The PDK used here is IHP SG13G2 with a modified .lib file: the timing, capacitance and power values were changed, while the .lef, .gds and wire RC files are unchanged. All results below are for the modified .lib, and differ from what the original PDK gives.

<file path="config.mk">
export PLATFORM = ihp-sg13g2
export DESIGN_NAME = decoder_seq
export DESIGN_NICKNAME = d
export VERILOG_FILES = /design/src/rtl/decoder_seq.sv
export SDC_FILE = /design/constraint.sdc
export NUM_CORES = 1
export LEC_CHECK = 0
export BUFFER_PORTS_ARGS = -buffer_cell sg13g2_buf_2
export CAP_MARGIN = 10
export CORE_UTILIZATION = 52
export DETAILED_ROUTE_END_ITERATION = 8
export GPL_ROUTABILITY_DRIVEN = 0
export GPL_TIMING_DRIVEN = 0
export LIB_FILES = /design/modified/sg13g2_stdcell_typ_1p20V_25C.lib
export MAX_ROUTING_LAYER = Metal4
export PLACE_DENSITY = 0.85
export SKIP_CTS_REPAIR_TIMING = 1
export SYNTH_ARGS = -nofsm -noshare
export SYNTH_HDL_FRONTEND = slang
export SYNTH_SLANG_ARGS = --single-unit
</file>
<file path="constraint.sdc">
create_clock -name clk -period 1.6 [get_ports clk]
set_input_delay 0.16 -clock clk [delete_from_list [all_inputs] [get_ports clk]]
set_output_delay 0.16 -clock clk [all_outputs]
set_load 0.01 [all_outputs]
</file>
<file path="src/rtl/decoder_seq.sv">
// decoder_seq
//   Queues 3-bit binary codes in a small FIFO and plays each one out as a
//   one-hot byte, held for HOLD_CYCLES cycles, followed by one inactive gap
//   cycle before the next word.
//
// Parameters
//   HOLD_CYCLES  cycles each one-hot word is driven (1..15)
//   DEPTH        code FIFO depth in entries (power of 2, 2..16)
//
// Ports
//   clk        single clock, all state changes on its rising edge
//   rst        synchronous active-high reset
//   en         block enable; when low, FSM, hold counter and FIFO freeze
//   in_valid   a code is offered on in_code
//   in_code    3-bit binary code to decode
//   in_ready   a code can be accepted this cycle
//   out        decoded one-hot word (inactive value when out_valid is low)
//   out_valid  out carries a decoded word
//   busy       FIFO non-empty or FSM not idle
//
// Configuration
//   DECODER_SEQ_ZOUT_EN  when defined, out floats (all z) whenever out_valid
//                        is low; otherwise out is driven to 8'h00.

module decoder_seq #(
  parameter int HOLD_CYCLES = 4,
  parameter int DEPTH       = 4
) (
  input  logic       clk,
  input  logic       rst,
  input  logic       en,
  input  logic       in_valid,
  input  logic [2:0] in_code,
  output logic       in_ready,
  output logic [7:0] out,
  output logic       out_valid,
  output logic       busy
);

  localparam int AW = (DEPTH > 1) ? $clog2(DEPTH) : 1;
  localparam int CW = $clog2(DEPTH + 1);

  typedef enum logic [1:0] {
    IDLE  = 2'd0,
    DRIVE = 2'd1,
    GAP   = 2'd2
  } state_t;

  state_t          state;
  state_t          state_nxt;
  logic [3:0]      hold_cnt;
  logic [3:0]      hold_nxt;

  logic [2:0]      mem [DEPTH];
  logic [AW-1:0]   wr_ptr;
  logic [AW-1:0]   rd_ptr;
  logic [CW-1:0]   count;
  logic [7:0]      word;

  logic            push;
  logic            pop;
  logic            fifo_empty;

  // Ready depends only on the registered count, so a pop in the same cycle
  // never makes room for a push (no bypass path).
  assign fifo_empty = (count == '0);
  assign in_ready   = en && (count < CW'(DEPTH));
  assign push       = in_valid && in_ready;

  // The head leaves the FIFO exactly when the FSM starts a new word, which
  // can only happen from IDLE or GAP.
  assign pop = en && !fifo_empty && ((state == IDLE) || (state == GAP));

  // State register and hold counter.
  always_ff @(posedge clk) begin
    if (rst) begin
      state    <= IDLE;
      hold_cnt <= 4'd0;
    end else begin
      state    <= state_nxt;
      hold_cnt <= hold_nxt;
    end
  end

  // Next-state logic. Nothing moves while en is low, so a stalled word
  // resumes with whatever hold count it had left.
  always_comb begin
    state_nxt = state;
    hold_nxt  = hold_cnt;
    if (en) begin
      unique case (state)
        IDLE: begin
          if (!fifo_empty) begin
            state_nxt = DRIVE;
            hold_nxt  = 4'(HOLD_CYCLES - 1);
          end
        end
        DRIVE: begin
          if (hold_cnt == 4'd0) begin
            state_nxt = GAP;
          end else begin
            hold_nxt = hold_cnt - 4'd1;
          end
        end
        GAP: begin
          if (!fifo_empty) begin
            state_nxt = DRIVE;
            hold_nxt  = 4'(HOLD_CYCLES - 1);
          end else begin
            state_nxt = IDLE;
          end
        end
        default: begin
          state_nxt = IDLE;
          hold_nxt  = 4'd0;
        end
      endcase
    end
  end

  // Output logic.
  always_comb begin
    out_valid = (state == DRIVE) && en;
    busy      = !fifo_empty || (state != IDLE);
  end

  // FIFO pointers and occupancy. Pointers are AW bits wide and DEPTH is a
  // power of two, so incrementing wraps modulo DEPTH on its own.
  always_ff @(posedge clk) begin
    if (rst) begin
      wr_ptr <= '0;
      rd_ptr <= '0;
      count  <= '0;
    end else begin
      if (push) begin
        wr_ptr <= wr_ptr + AW'(1);
      end
      if (pop) begin
        rd_ptr <= rd_ptr + AW'(1);
      end
      unique case ({push, pop})
        2'b10:   count <= count + CW'(1);
        2'b01:   count <= count - CW'(1);
        default: count <= count;
      endcase
    end
  end

  // FIFO storage; contents need no reset since count gates every read.
  always_ff @(posedge clk) begin
    if (push) begin
      mem[wr_ptr] <= in_code;
    end
  end

  // The decoded word is latched at the pop so the FIFO slot can be reused
  // while the word is still being held on the output.
  always_ff @(posedge clk) begin
    if (rst) begin
      word <= 8'h00;
    end else if (pop) begin
      word <= 8'h01 << mem[rd_ptr];
    end
  end

`ifdef DECODER_SEQ_ZOUT_EN
  assign out = out_valid ? word : 8'bzzzzzzzz;
`else
  assign out = out_valid ? word : 8'h00;
`endif

endmodule

</file>
<file path="ihp-sg13g2_excerpts/config.mk">
# From ihp-sg13g2/config.mk (excerpt)
# The design's config.mk overrides what is set with ?=.
export DONT_USE_CELLS += \
sg13g2_lgcp_1 \
sg13g2_sighold \
sg13g2_slgcp_1 \
sg13g2_dfrbp_2
export MIN_ROUTING_LAYER    ?= Metal2
export MAX_ROUTING_LAYER    ?= Metal5
</file>
<file path="ihp-sg13g2_excerpts/tech.lef">
# From ihp-sg13g2/lef/sg13g2_tech.lef (excerpt)
LAYER Metal1
  TYPE ROUTING ;
  DIRECTION HORIZONTAL ;
  PITCH 0.42 ;
  WIDTH 0.16 ;
END Metal1
LAYER Metal2
  TYPE ROUTING ;
  DIRECTION VERTICAL ;
  PITCH 0.48 ;
  WIDTH 0.20 ;
END Metal2
LAYER Metal3
  TYPE ROUTING ;
  DIRECTION HORIZONTAL ;
  PITCH 0.42 ;
  WIDTH 0.20 ;
END Metal3
LAYER Metal4
  TYPE ROUTING ;
  DIRECTION VERTICAL ;
  PITCH 0.48 ;
  WIDTH 0.20 ;
END Metal4
LAYER Metal5
  TYPE ROUTING ;
  DIRECTION HORIZONTAL ;
  PITCH 0.42 ;
  WIDTH 0.20 ;
END Metal5
# From ihp-sg13g2/lef/sg13g2_stdcell.lef (excerpt)
SITE CoreSite
  CLASS CORE ;
  SIZE 0.48 BY 3.78 ;
END CoreSite
</file>
<file path="ihp-sg13g2_excerpts/setRC.tcl">
# From ihp-sg13g2/setRC.tcl (excerpt)
# Resistance in kohm and capacitance in pF, per um of wire. Final timing uses extracted values instead.
set_layer_rc -layer Metal2 -resistance 2.53519E-03 -capacitance 1.69121E-04
set_layer_rc -layer Metal3 -resistance 1.54329E-03 -capacitance 1.82832E-04
set_layer_rc -layer Metal4 -resistance 6.31424E-04 -capacitance 1.66454E-04
set_layer_rc -layer Metal5 -resistance 6.84051E-04 -capacitance 8.57431E-05
set_wire_rc -signal -resistance 2.07259E-03 -capacitance 1.73072E-04
set_wire_rc -clock -resistance 2.48603E-03 -capacitance 1.44812E-04
</file>
<file path="ihp-sg13g2_excerpts/modified/cells.lib">
/* modified .lib: these are not the original PDK's values */
/* Excerpt of the modified library that the flow read. It holds, for a selection of cell families,
   the type with the most instances after synthesis. It also covers part of the worst setup path
   after synthesis. Some of that path's arcs have their delay table, with only the index points near
   the path's slews and loads. Of an arc's conditions, only those that set its delay on the path are
   kept. Further tables are examples, with their first few index points only. Other cells,
   attributes and tables are omitted. */
/* /design/modified/sg13g2_stdcell_typ_1p20V_25C.lib (modified) */
library (sg13g2_stdcell_typ_1p20V_25C) {
  delay_model : table_lookup;
  capacitive_load_unit (1,pf);
  leakage_power_unit : "1pW";
  time_unit : "1ns";
  voltage_unit : "1V";
  nom_voltage : 1.2;
  power_lut_template (POWER_7x7ds1) {
    variable_1 : input_transition_time;
    variable_2 : total_output_net_capacitance;
  }
  lu_table_template (TIMING_DELAY_7x7ds1) {
    variable_1 : input_net_transition;
    variable_2 : total_output_net_capacitance;
  }
  power_lut_template (passive_POWER_7x1ds1) {
    variable_1 : input_transition_time;
  }
  cell (sg13g2_a21oi_1) {
    area : 9.072;
    cell_leakage_power : 74.41;
    pin (Y) {
      direction : "output";
      function : "!((A1*A2)+B1)";
      timing () {
        related_pin : "A1";
        timing_sense : negative_unate;
        timing_type : combinational;
        cell_rise (TIMING_DELAY_7x7ds1) {
          index_1 ("0.0186, 0.0966, 0.174");
          index_2 ("0.001, 0.0234, 0.039");
          values ( \
            "0.0778709, 0.296647, 0.446102", \
            "0.120595, 0.350529, 0.500688", \
            "0.143983, 0.39583, 0.5479" \
          );
        }
      }
    }
    pin (A1) {
      direction : "input";
      capacitance : 0.00220016;
    }
    pin (A2) {
      direction : "input";
      capacitance : 0.00222613;
    }
    pin (B1) {
      direction : "input";
      capacitance : 0.00210115;
    }
  }
  cell (sg13g2_and2_1) {
    area : 9.072;
    cell_leakage_power : 108.712;
    pin (X) {
      direction : "output";
      function : "(A*B)";
      timing () {
        related_pin : "A";
        timing_sense : positive_unate;
        timing_type : combinational;
        cell_rise (TIMING_DELAY_7x7ds1) {
          index_1 ("0.0186, 0.0966, 0.174");
          index_2 ("0.001, 0.0234, 0.039");
          values ( \
            "0.0729272, 0.14859, 0.196664", \
            "0.108336, 0.18507, 0.233059", \
            "0.131572, 0.209215, 0.257453" \
          );
        }
      }
    }
    pin (A) {
      direction : "input";
      capacitance : 0.00254256;
    }
    pin (B) {
      direction : "input";
      capacitance : 0.00253612;
    }
  }
  cell (sg13g2_buf_1) {
    area : 7.2576;
    cell_leakage_power : 84.9441;
    pin (X) {
      direction : "output";
      function : "A";
    }
    pin (A) {
      direction : "input";
      capacitance : 0.00156174;
    }
  }
  cell (sg13g2_buf_16) {
    area : 45.36;
    pin (X) {
      direction : "output";
      function : "A";
      timing () {
        related_pin : "A";
        timing_sense : positive_unate;
        timing_type : combinational;
        cell_fall (TIMING_DELAY_7x7ds1) {
          index_1 ("0.0186, 0.0966");
          index_2 ("0.001, 0.3744");
          values ( \
            "0.0694352, 0.142516", \
            "0.110173, 0.184677" \
          );
        }
      }
    }
    pin (A) {
      direction : "input";
      capacitance : 0.0117644;
    }
  }
  cell (sg13g2_dfrbpq_1) {
    area : 48.9888;
    cell_leakage_power : 546.252;
    pin (Q) {
      direction : "output";
      function : "IQ";
      timing () {
        related_pin : "CLK";
        timing_sense : non_unate;
        timing_type : rising_edge;
        cell_fall (TIMING_DELAY_7x7ds1) {
          index_1 ("0.0186, 0.0966");
          index_2 ("0.001, 0.0234, 0.039");
          values ( \
            "0.228342, 0.309495, 0.360722", \
            "0.284003, 0.365342, 0.416772" \
          );
        }
      }
    }
    pin (CLK) {
      direction : "input";
      capacitance : 0.00252041;
      internal_power () {
        rise_power (passive_POWER_7x1ds1) {
          index_1 ("0.0186, 0.0966");
          values ( \
            "0.0119305, 0.0115133" \
          );
        }
      }
    }
    pin (D) {
      direction : "input";
      capacitance : 0.00129185;
    }
    pin (RESET_B) {
      direction : "input";
      capacitance : 0.00462886;
    }
    ff (IQ,IQN) {
      clear : "RESET_B'";
      clocked_on : "CLK";
      next_state : "D";
    }
  }
  cell (sg13g2_inv_1) {
    area : 5.4432;
    cell_leakage_power : 45.3623;
    pin (Y) {
      direction : "output";
      function : "!(A)";
      timing () {
        related_pin : "A";
        timing_sense : negative_unate;
        timing_type : combinational;
        cell_rise (TIMING_DELAY_7x7ds1) {
          index_1 ("0.0186, 0.0966");
          index_2 ("0.001, 0.0234");
          values ( \
            "0.0353713, 0.146023", \
            "0.0685134, 0.219092" \
          );
        }
      }
    }
    pin (A) {
      direction : "input";
      capacitance : 0.00189252;
    }
  }
  cell (sg13g2_mux2_1) {
    area : 18.144;
    cell_leakage_power : 157.657;
    pin (X) {
      direction : "output";
      function : "(!S*A0)+(S*A1)";
      timing () {
        related_pin : "S";
        timing_sense : negative_unate;
        timing_type : combinational;
        when : "(A0 * !A1)";
        cell_fall (TIMING_DELAY_7x7ds1) {
          index_1 ("0.0186, 0.0966");
          index_2 ("0.001, 0.0234");
          values ( \
            "0.2786, 0.411415", \
            "0.345704, 0.478374" \
          );
        }
      }
      internal_power () {
        related_pin : "S";
        rise_power (POWER_7x7ds1) {
          index_1 ("0.0186, 0.0966, 0.174");
          index_2 ("0.001, 0.0234, 0.039");
          values ( \
            "0.0108921, 0.0113488, 0.0113818", \
            "0.0107825, 0.0112161, 0.0112862", \
            "0.0107451, 0.0110937, 0.0111676" \
          );
        }
      }
    }
    pin (A0) {
      direction : "input";
      capacitance : 0.00205761;
    }
    pin (A1) {
      direction : "input";
      capacitance : 0.00213461;
    }
    pin (S) {
      direction : "input";
      capacitance : 0.00373723;
    }
  }
  cell (sg13g2_nand2_1) {
    area : 7.2576;
    cell_leakage_power : 44.6851;
    pin (Y) {
      direction : "output";
      function : "!(A*B)";
      timing () {
        related_pin : "A";
        timing_sense : negative_unate;
        timing_type : combinational;
        cell_rise (TIMING_DELAY_7x7ds1) {
          index_1 ("0.0186, 0.0966");
          index_2 ("0.001, 0.0234, 0.039");
          values ( \
            "0.0311237, 0.118999, 0.178232", \
            "0.0598767, 0.177433, 0.238779" \
          );
        }
      }
    }
    pin (A) {
      direction : "input";
      capacitance : 0.00204901;
    }
    pin (B) {
      direction : "input";
      capacitance : 0.00211447;
    }
  }
  cell (sg13g2_nor2_1) {
    area : 7.2576;
    cell_leakage_power : 73.8019;
    pin (Y) {
      direction : "output";
      function : "!(A+B)";
      internal_power () {
        related_pin : "B";
        rise_power (POWER_7x7ds1) {
          index_1 ("0.0186, 0.0966");
          index_2 ("0.001, 0.0234, 0.039");
          values ( \
            "0.00240467, 0.00285444, 0.00285714", \
            "0.00231487, 0.00258177, 0.00262" \
          );
        }
      }
    }
    pin (A) {
      direction : "input";
      capacitance : 0.0022197;
    }
    pin (B) {
      direction : "input";
      capacitance : 0.00213091;
    }
  }
  cell (sg13g2_nor3_2) {
    area : 16.3296;
    pin (Y) {
      direction : "output";
      function : "!(A+B+C)";
      timing () {
        related_pin : "C";
        timing_sense : negative_unate;
        timing_type : combinational;
        cell_rise (TIMING_DELAY_7x7ds1) {
          index_1 ("0.0186, 0.0966");
          index_2 ("0.001, 0.0468");
          values ( \
            "0.0935218, 0.512123", \
            "0.140445, 0.571335" \
          );
        }
      }
    }
    pin (A) {
      direction : "input";
      capacitance : 0.00420457;
    }
    pin (B) {
      direction : "input";
      capacitance : 0.00419881;
    }
    pin (C) {
      direction : "input";
      capacitance : 0.00406745;
    }
  }
  cell (sg13g2_o21ai_1) {
    area : 9.072;
    cell_leakage_power : 92.4472;
    pin (Y) {
      direction : "output";
      function : "!((A1+A2)*B1)";
      timing () {
        related_pin : "A1";
        timing_sense : negative_unate;
        timing_type : combinational;
        cell_rise (TIMING_DELAY_7x7ds1) {
          index_1 ("0.0186, 0.0966");
          index_2 ("0.001, 0.0234");
          values ( \
            "0.123657, 0.41371", \
            "0.176394, 0.473659" \
          );
        }
      }
    }
    pin (A1) {
      direction : "input";
      capacitance : 0.00313554;
    }
    pin (A2) {
      direction : "input";
      capacitance : 0.00310676;
    }
    pin (B1) {
      direction : "input";
      capacitance : 0.00298496;
    }
  }
  cell (sg13g2_or2_1) {
    area : 9.072;
    cell_leakage_power : 122.938;
    pin (X) {
      direction : "output";
      function : "(A+B)";
      timing () {
        related_pin : "A";
        timing_sense : positive_unate;
        timing_type : combinational;
        cell_rise (TIMING_DELAY_7x7ds1) {
          index_1 ("0.0186, 0.0966");
          index_2 ("0.001, 0.0234, 0.039");
          values ( \
            "0.076095, 0.16516, 0.223795", \
            "0.126266, 0.216038, 0.274744" \
          );
        }
      }
    }
    pin (A) {
      direction : "input";
      capacitance : 0.00182687;
    }
    pin (B) {
      direction : "input";
      capacitance : 0.00169987;
    }
  }
  cell (sg13g2_tiehi) {
    area : 7.2576;
    cell_leakage_power : 30.775;
    pin (L_HI) {
      direction : "output";
      function : "1";
    }
  }
  cell (sg13g2_xnor2_1) {
    area : 14.5152;
    cell_leakage_power : 186.976;
    pin (Y) {
      direction : "output";
      function : "!(A^B)";
      timing () {
        related_pin : "A";
        timing_sense : non_unate;
        timing_type : combinational;
        cell_rise (TIMING_DELAY_7x7ds1) {
          index_1 ("0.0186, 0.0966");
          index_2 ("0.001, 0.0234, 0.039");
          values ( \
            "0.110424, 0.378422, 0.560984", \
            "0.166334, 0.443723, 0.627024" \
          );
        }
      }
    }
    pin (A) {
      direction : "input";
      capacitance : 0.00545314;
    }
    pin (B) {
      direction : "input";
      capacitance : 0.00493566;
    }
  }
}
</file>
Results with the modified .lib:
=== Word level (Yosys, flattened, before mapping) ===
Memory sizes are Yosys's and may differ from the RTL's. A register that Yosys moved wholly into a read port is not among the register bits.
Cells that the tools add are included.

* Flip-flop bits (word level): 21
* Memories: 1
* ROM bits: 0
* Logic and storage cells: 51
* Bits in latches: 0
* RAM bits: 12

* Multiply operators: 0
* Order comparisons: 1
* Eq/ne operators: 8
* Reductions and logical operators: 16
* Div/mod/pow operators: 0
* Bitwise gates (word level): 0
* Add/sub/neg operators: 5
* Shift operators: 1
* Muxes and demuxes: 13

{| class="wikitable"
|+ Memories
! memory !! depth !! bits a word !! rd ports !! clocked after Yosys merged registers in !! wr ports !! RTL line !! source
|-
| mem || 4 || 3 || 1 || 1 || 1 || 54 || <nowiki>logic [2:0] mem [DEPTH];</nowiki>
|}

{| class="wikitable"
|+ Operators with widths
! cell !! number
|-
| two-way mux 2 bit || 4
|-
| two-way mux 4 bit || 2
|-
| two-way mux 8 bit || 1
|-
| inequality test 2 bit (second input constant) || 4
|-
| case mux 4 bit (2 select lines) || 1
|-
| << shifter 1 x 3 -> 8 bit (first input constant) || 1
|-
| case mux 2 bit (3 select lines) || 1
|-
| case mux 3 bit (2 select lines) || 1
|-
| AND reduction 3 bit || 2
|-
| logical AND 1 bit || 5
|-
| adder 2 x 1 -> 2 bit (second input constant) || 2
|-
| == test 2 x 1 -> 1 bit (second input constant) || 2
|-
| == test 2 bit (second input constant) || 2
|-
| zero test 4 bit || 1
|-
| nonzero test 2 bit || 2
|-
| subtractor 4 x 1 -> 4 bit (second input constant) || 1
|-
| adder 3 x 1 -> 3 bit (second input constant) || 1
|-
| zero test 3 bit || 1
|-
| < comparator 3 bit (second input constant) || 1
|-
| two-way mux 1 bit || 3
|-
| subtractor 3 x 1 -> 3 bit (second input constant) || 1
|-
| zero test 2 bit || 1
|-
| logical OR 1 bit || 2
|-
| OR reduction 2 bit || 1
|-
| zero test 1 bit || 1
|}

=== Logic depth before layout (Yosys ltp) ===
* Word-level depth: 6
* Gate-level depth with buffers: 6
* Mapped depth without buffers: 4

=== Worst setup path before layout ===
Ideal clock, no wire load.

* Kind: register -> register
* Start: register count[2]
* End: register count[1]
* Setup time: 0.197 ns
* Arrival time: 1.485 ns
* Path slack: -0.082 ns
* Path buffers: 1
* Cell stages (with the launch flop): 6
* Clock period less this slack: 1.682 ns
* Path through: dfrbpq_1 > buf_16 > nor3_2 > nor2_2 > mux2_1 > mux2_1

* Cells in the longest elaborated chain, start to end: 6
* Elaborated cells on any way between the ends: 11

{| class="wikitable"
|+ RTL lines
! item !! RTL line !! source
|-
| start: declaration || 57 || <nowiki>logic [CW-1:0] count;</nowiki>
|-
| start signal: assignment || 142 || <nowiki>2'b10: count <= count + CW'(1);</nowiki>
|-
| start signal: assignment || 143 || <nowiki>2'b01: count <= count - CW'(1);</nowiki>
|-
| start signal: assignment || 144 || <nowiki>default: count <= count;</nowiki>
|-
| parallel branches: the longest is 6 deep, another holds < comparator 3 bit || -- ||
|}

Several ways; the timed one is not identified.
A chain may end at the register's enable or synchronous reset.

=== Cells and area after synthesis, for the excerpt's cell types ===
{| class="wikitable"
|+ Cells by type
! cell type !! number !! area (sq um)
|-
| dfrbpq_1 || 35 || 1714.6
|-
| nor2_1 || 20 || 145.2
|-
| mux2_1 || 14 || 254.0
|-
| and2_1 || 11 || 99.8
|-
| a21oi_1 || 10 || 90.7
|-
| o21ai_1 || 8 || 72.6
|-
| nand2_1 || 7 || 50.8
|-
| xnor2_1 || 6 || 87.1
|-
| inv_1 || 6 || 32.7
|-
| buf_1 || 4 || 29.0
|-
| or2_1 || 2 || 18.1
|-
| buf_16 || 1 || 45.4
|-
| nor3_2 || 1 || 16.3
|-
| tiehi || 1 || 7.3
|-
| types not in the excerpt (13) || 39 || 480.6
|-
| total || 165 || 3144.2
|}

=== Slew, load and delay along the worst setup path after synthesis ===
Ideal clock, no wire load.

* Kind: register -> register
* Launch clock arrival: 0.0000 ns

{| class="wikitable"
|+ Arc by arc
! cell type !! timing arc !! transitions !! slew at the input (ns) !! load capacitance (pF) !! cell delay (ns)
|-
| dfrbpq_1 || CLK -> Q || rise -> fall || 0.0000 || 0.0116 || 0.2533
|-
| buf_16 || A -> X || fall -> fall || 0.0663 || 0.0223 || 0.0986
|-
| nor3_2 || C -> Y || fall -> rise || 0.0240 || 0.0126 || 0.2025
|-
| nor2_2 || A -> Y || rise -> fall || 0.2383 || 0.0187 || 0.2485
|-
| mux2_1 || S -> X || fall -> rise || 0.1697 || 0.0038 || 0.3558
|-
| mux2_1 || S -> X || rise -> fall || 0.0717 || 0.0013 || 0.3260
|}

* Arrival time: 1.4847 ns
* Required time: 1.4028 ns
* Path slack: -0.0819 ns

Results with the modified .lib:
==> qor.txt <==
outcome - finished, violations left
failing checks - negative setup slack
Hold Crit Endpoint - hold_cnt[3]$_SDFFE_PP0P_
Final setup viols - 8
worst-skew pair later-pin latency - 0.23 ns
CP Data Required Time - 1.61 ns
antenna violations before repair - 0
WL Metal2 - 3150 um
Residual DRC - 0
Max VDD drop - 0.00472 V
Leak - 89.1 nW
filler cell count - 267
Die X - 113 um
via/cell ratio - 5.77
Rows - 20
setup slack, reg-to-reg - -0.13 ns
layout cell share with drive strength beyond 1 - 26.5%
total iterations of the first detailed-routing run - 4
CP Class - register to register
PD cells - 758 mW/mm^2
worst hold path class - primary input to register
Total GRT Usage - 8.17%
first-pass GRT wire length - 8110 um
hold path depth - 3
Highest Signal Layer - Metal4
slew margin rel. - 86.3%
Metal4 wire len - 352 um
Area contributors post-synth - dfrbpq_1, mux2_1, nor2_1, mux4_1, and2_1
Post-Syn Area per Cell - 19.1 sq um
post-DP HPWL - 3790 um
Worst-Margin Slew - 0.342 ns
crit path max fanout - 5
share of the synthesized area in the top cell type - 54.5%
Post-Syn Area - 0.00314 sq mm
Final Cycle Share - 108%
Finished Layout Cells - 257
register area share after synthesis - 54.5%
most area-hungry cell type in the Yosys netlist - dfrbpq_1
via count - 1482
grt total ovfl - 0
Post-Synthesis Cells - 165
DRT iter0 DRCs - 71
Post-Place Setup Slack - -0.466 ns
# clock sinks - 35
Starting Density - 53.8%
# Taps - 0
final layout net count - 261
max-cap violation count - 0
Setup crit end kind - register
Metal3 wire length - 2280 um
Max Transition Viols Final - 0
Buffers on Ports - 16
CTS buffer count - 9
vias in the first global route - 1332
dpl cells - 220
CTS tree - built
top post-synthesis cells by count - dfrbpq_1, nor2_1, mux2_1
Fin. Hold Viols - 0
Distinct cells, synth - 27
reg2reg path depth - 4
CTS max path bufs - 2
Yosys warnings - 1
WL per Instance - 22.5 um
most common cell in the netlist - dfrbpq_1
hold_sp - rst
die area - 0.0127 sq mm
core area - 0.00584 sq mm
CP startpoint kind - register
worst r2r dst - word[4]$_SDFFE_PP0P_
top-level I/O count - 18
final setup margin - -0.132 ns
most used flip-flop cell after synthesis - dfrbpq_1
Max Fclk - 0.577 GHz
clock skew - 0.0112 ns
Yosys reg bits - 35
largest net degree at the start of global routing - 9
H-tree Lvls - 3
RSZ-0062 raised after global routing - yes
crit path DAT - 1.74 ns
CTS root buf - buf_4
pins over their fanout limit - 0
Tmin final - 1.73 ns
Clk pin slew, worst setup/hold paths - 0.05 ns
Die Height - 113 um
Layout area overhead - 29.4%
antenna viol nets, final - 0
wirelength, routed - 5790 um
ant diodes - 0
-- area by class of cell --
cell class	instances	area [sq um]	area share, %
repair buffers	46	408	10.0
flip-flops and latches	35	1720	42.4
multi-input cells	116	1400	34.3
clock buffers	14	203	5.00
tie cells	35	254	6.24
plain buffers	5	50.8	1.25
inverters	6	32.7	0.803
-- routing by layer --
layer	up-vias	global-route usage (%)
Metal4	0	0.115
Metal5	-	-
Metal1	747	-
Metal3	67	9.01
Metal2	668	15.1
-- cells in the final DEF, fill, tap and decap left out, drive strengths merged --
master | synthesis | routed
tiehi | 1 | 35
buf | 7 | 65
dfrbpq | 35 | 35
mux2 | 14 | 14
inv | 6 | 6
xnor2 | 6 | 6
a21oi | 10 | 10
or2 | 3 | 3
nor3 | 10 | 10
nand3 | 5 | 5
nor2b | 4 | 4
nor4 | 3 | 3
nor2 | 21 | 21
mux4 | 3 | 3
nand2b | 4 | 4
nand2 | 7 | 7
nand3b | 1 | 1
and2 | 11 | 11
nand4 | 1 | 1
o21ai | 8 | 8
a22oi | 5 | 5
-- worst max-delay path, cell delays in order, from the launching register on --
cell	delay, ns
dfrbpq_2	0.32
mux4_1	0.63
nor3_2	0.24
a22oi_1	0.17
nor2_1	0.15
-- how the worst max path moves through the flow --
stage	cells past startpoint	start	slack [ns]	endpoint
floorplan	5	count[2]$_SDFFE_PP0P_	-0.06	count[1]$_SDFFE_PP0P_
global placement	4	count[1]$_SDFFE_PP0P_	-0.25	count[1]$_SDFFE_PP0P_
detailed placement	4	count[2]$_SDFFE_PP0P_	-0.47	mem[0][0]$_DFFE_PP_
CTS	4	count[2]$_SDFFE_PP0P_	-0.50	mem[0][0]$_DFFE_PP_
global route	4	register	-0.23	word[4]$_SDFFE_PP0P_
finish	4	register	-0.13	word[4]$_SDFFE_PP0P_
-- state kept, by name (all words and copies together) (netlist names), named ones only --
| signal | cells |
|---|---|
| count | 3 |
| hold_cnt | 4 |
| mem | 12 |
| rd_ptr | 2 |
| state | 2 |
| word | 8 |
| wr_ptr | 2 |
-- report_power, final --
part / internal [mW] / switching (mW)
sequential: 1.51 / 0.0714
combinational: 0.469 / 0.279
clock: 0.559 / 0.198
total: 2.53 / 0.548
-- cells by family (layout without fill, tap and decap cells) --
family,Yosys count,in the layout,synth area share (%)
xor gates and xnor gates,6,6,2.77
buffers and inverters,13,71,4.33
AOI/OAI and AO/OA,23,23,6.92
other,1,35,0.231
muxes,17,17,11.7
and+or+nand+nor,70,70,19.5
DFF,35,35,54.5
-- per-stage QoR --
stage / total power, mW / setup TNS, ns / utilization (%) / instance area (sq um) / hold slack [ns]
finish: 3.08 / -0.694 / 69.6 / 4070 / 0.212
global route: 3.20 / -1.69 / 69.6 / 4070 / 0.208
CTS: 2.85 / -8.62 / 64.6 / 3780 / 0.190
detailed placement: 2.10 / -6.32 / 61.1 / 3570 / 0.440
global placement: 2.07 / -3.08 / 60.5 / 3540 / 0.435
floorplan: 1.96 / -0.0887 / - / 3390 / 0.326
(Power assumes the default switching activity.)
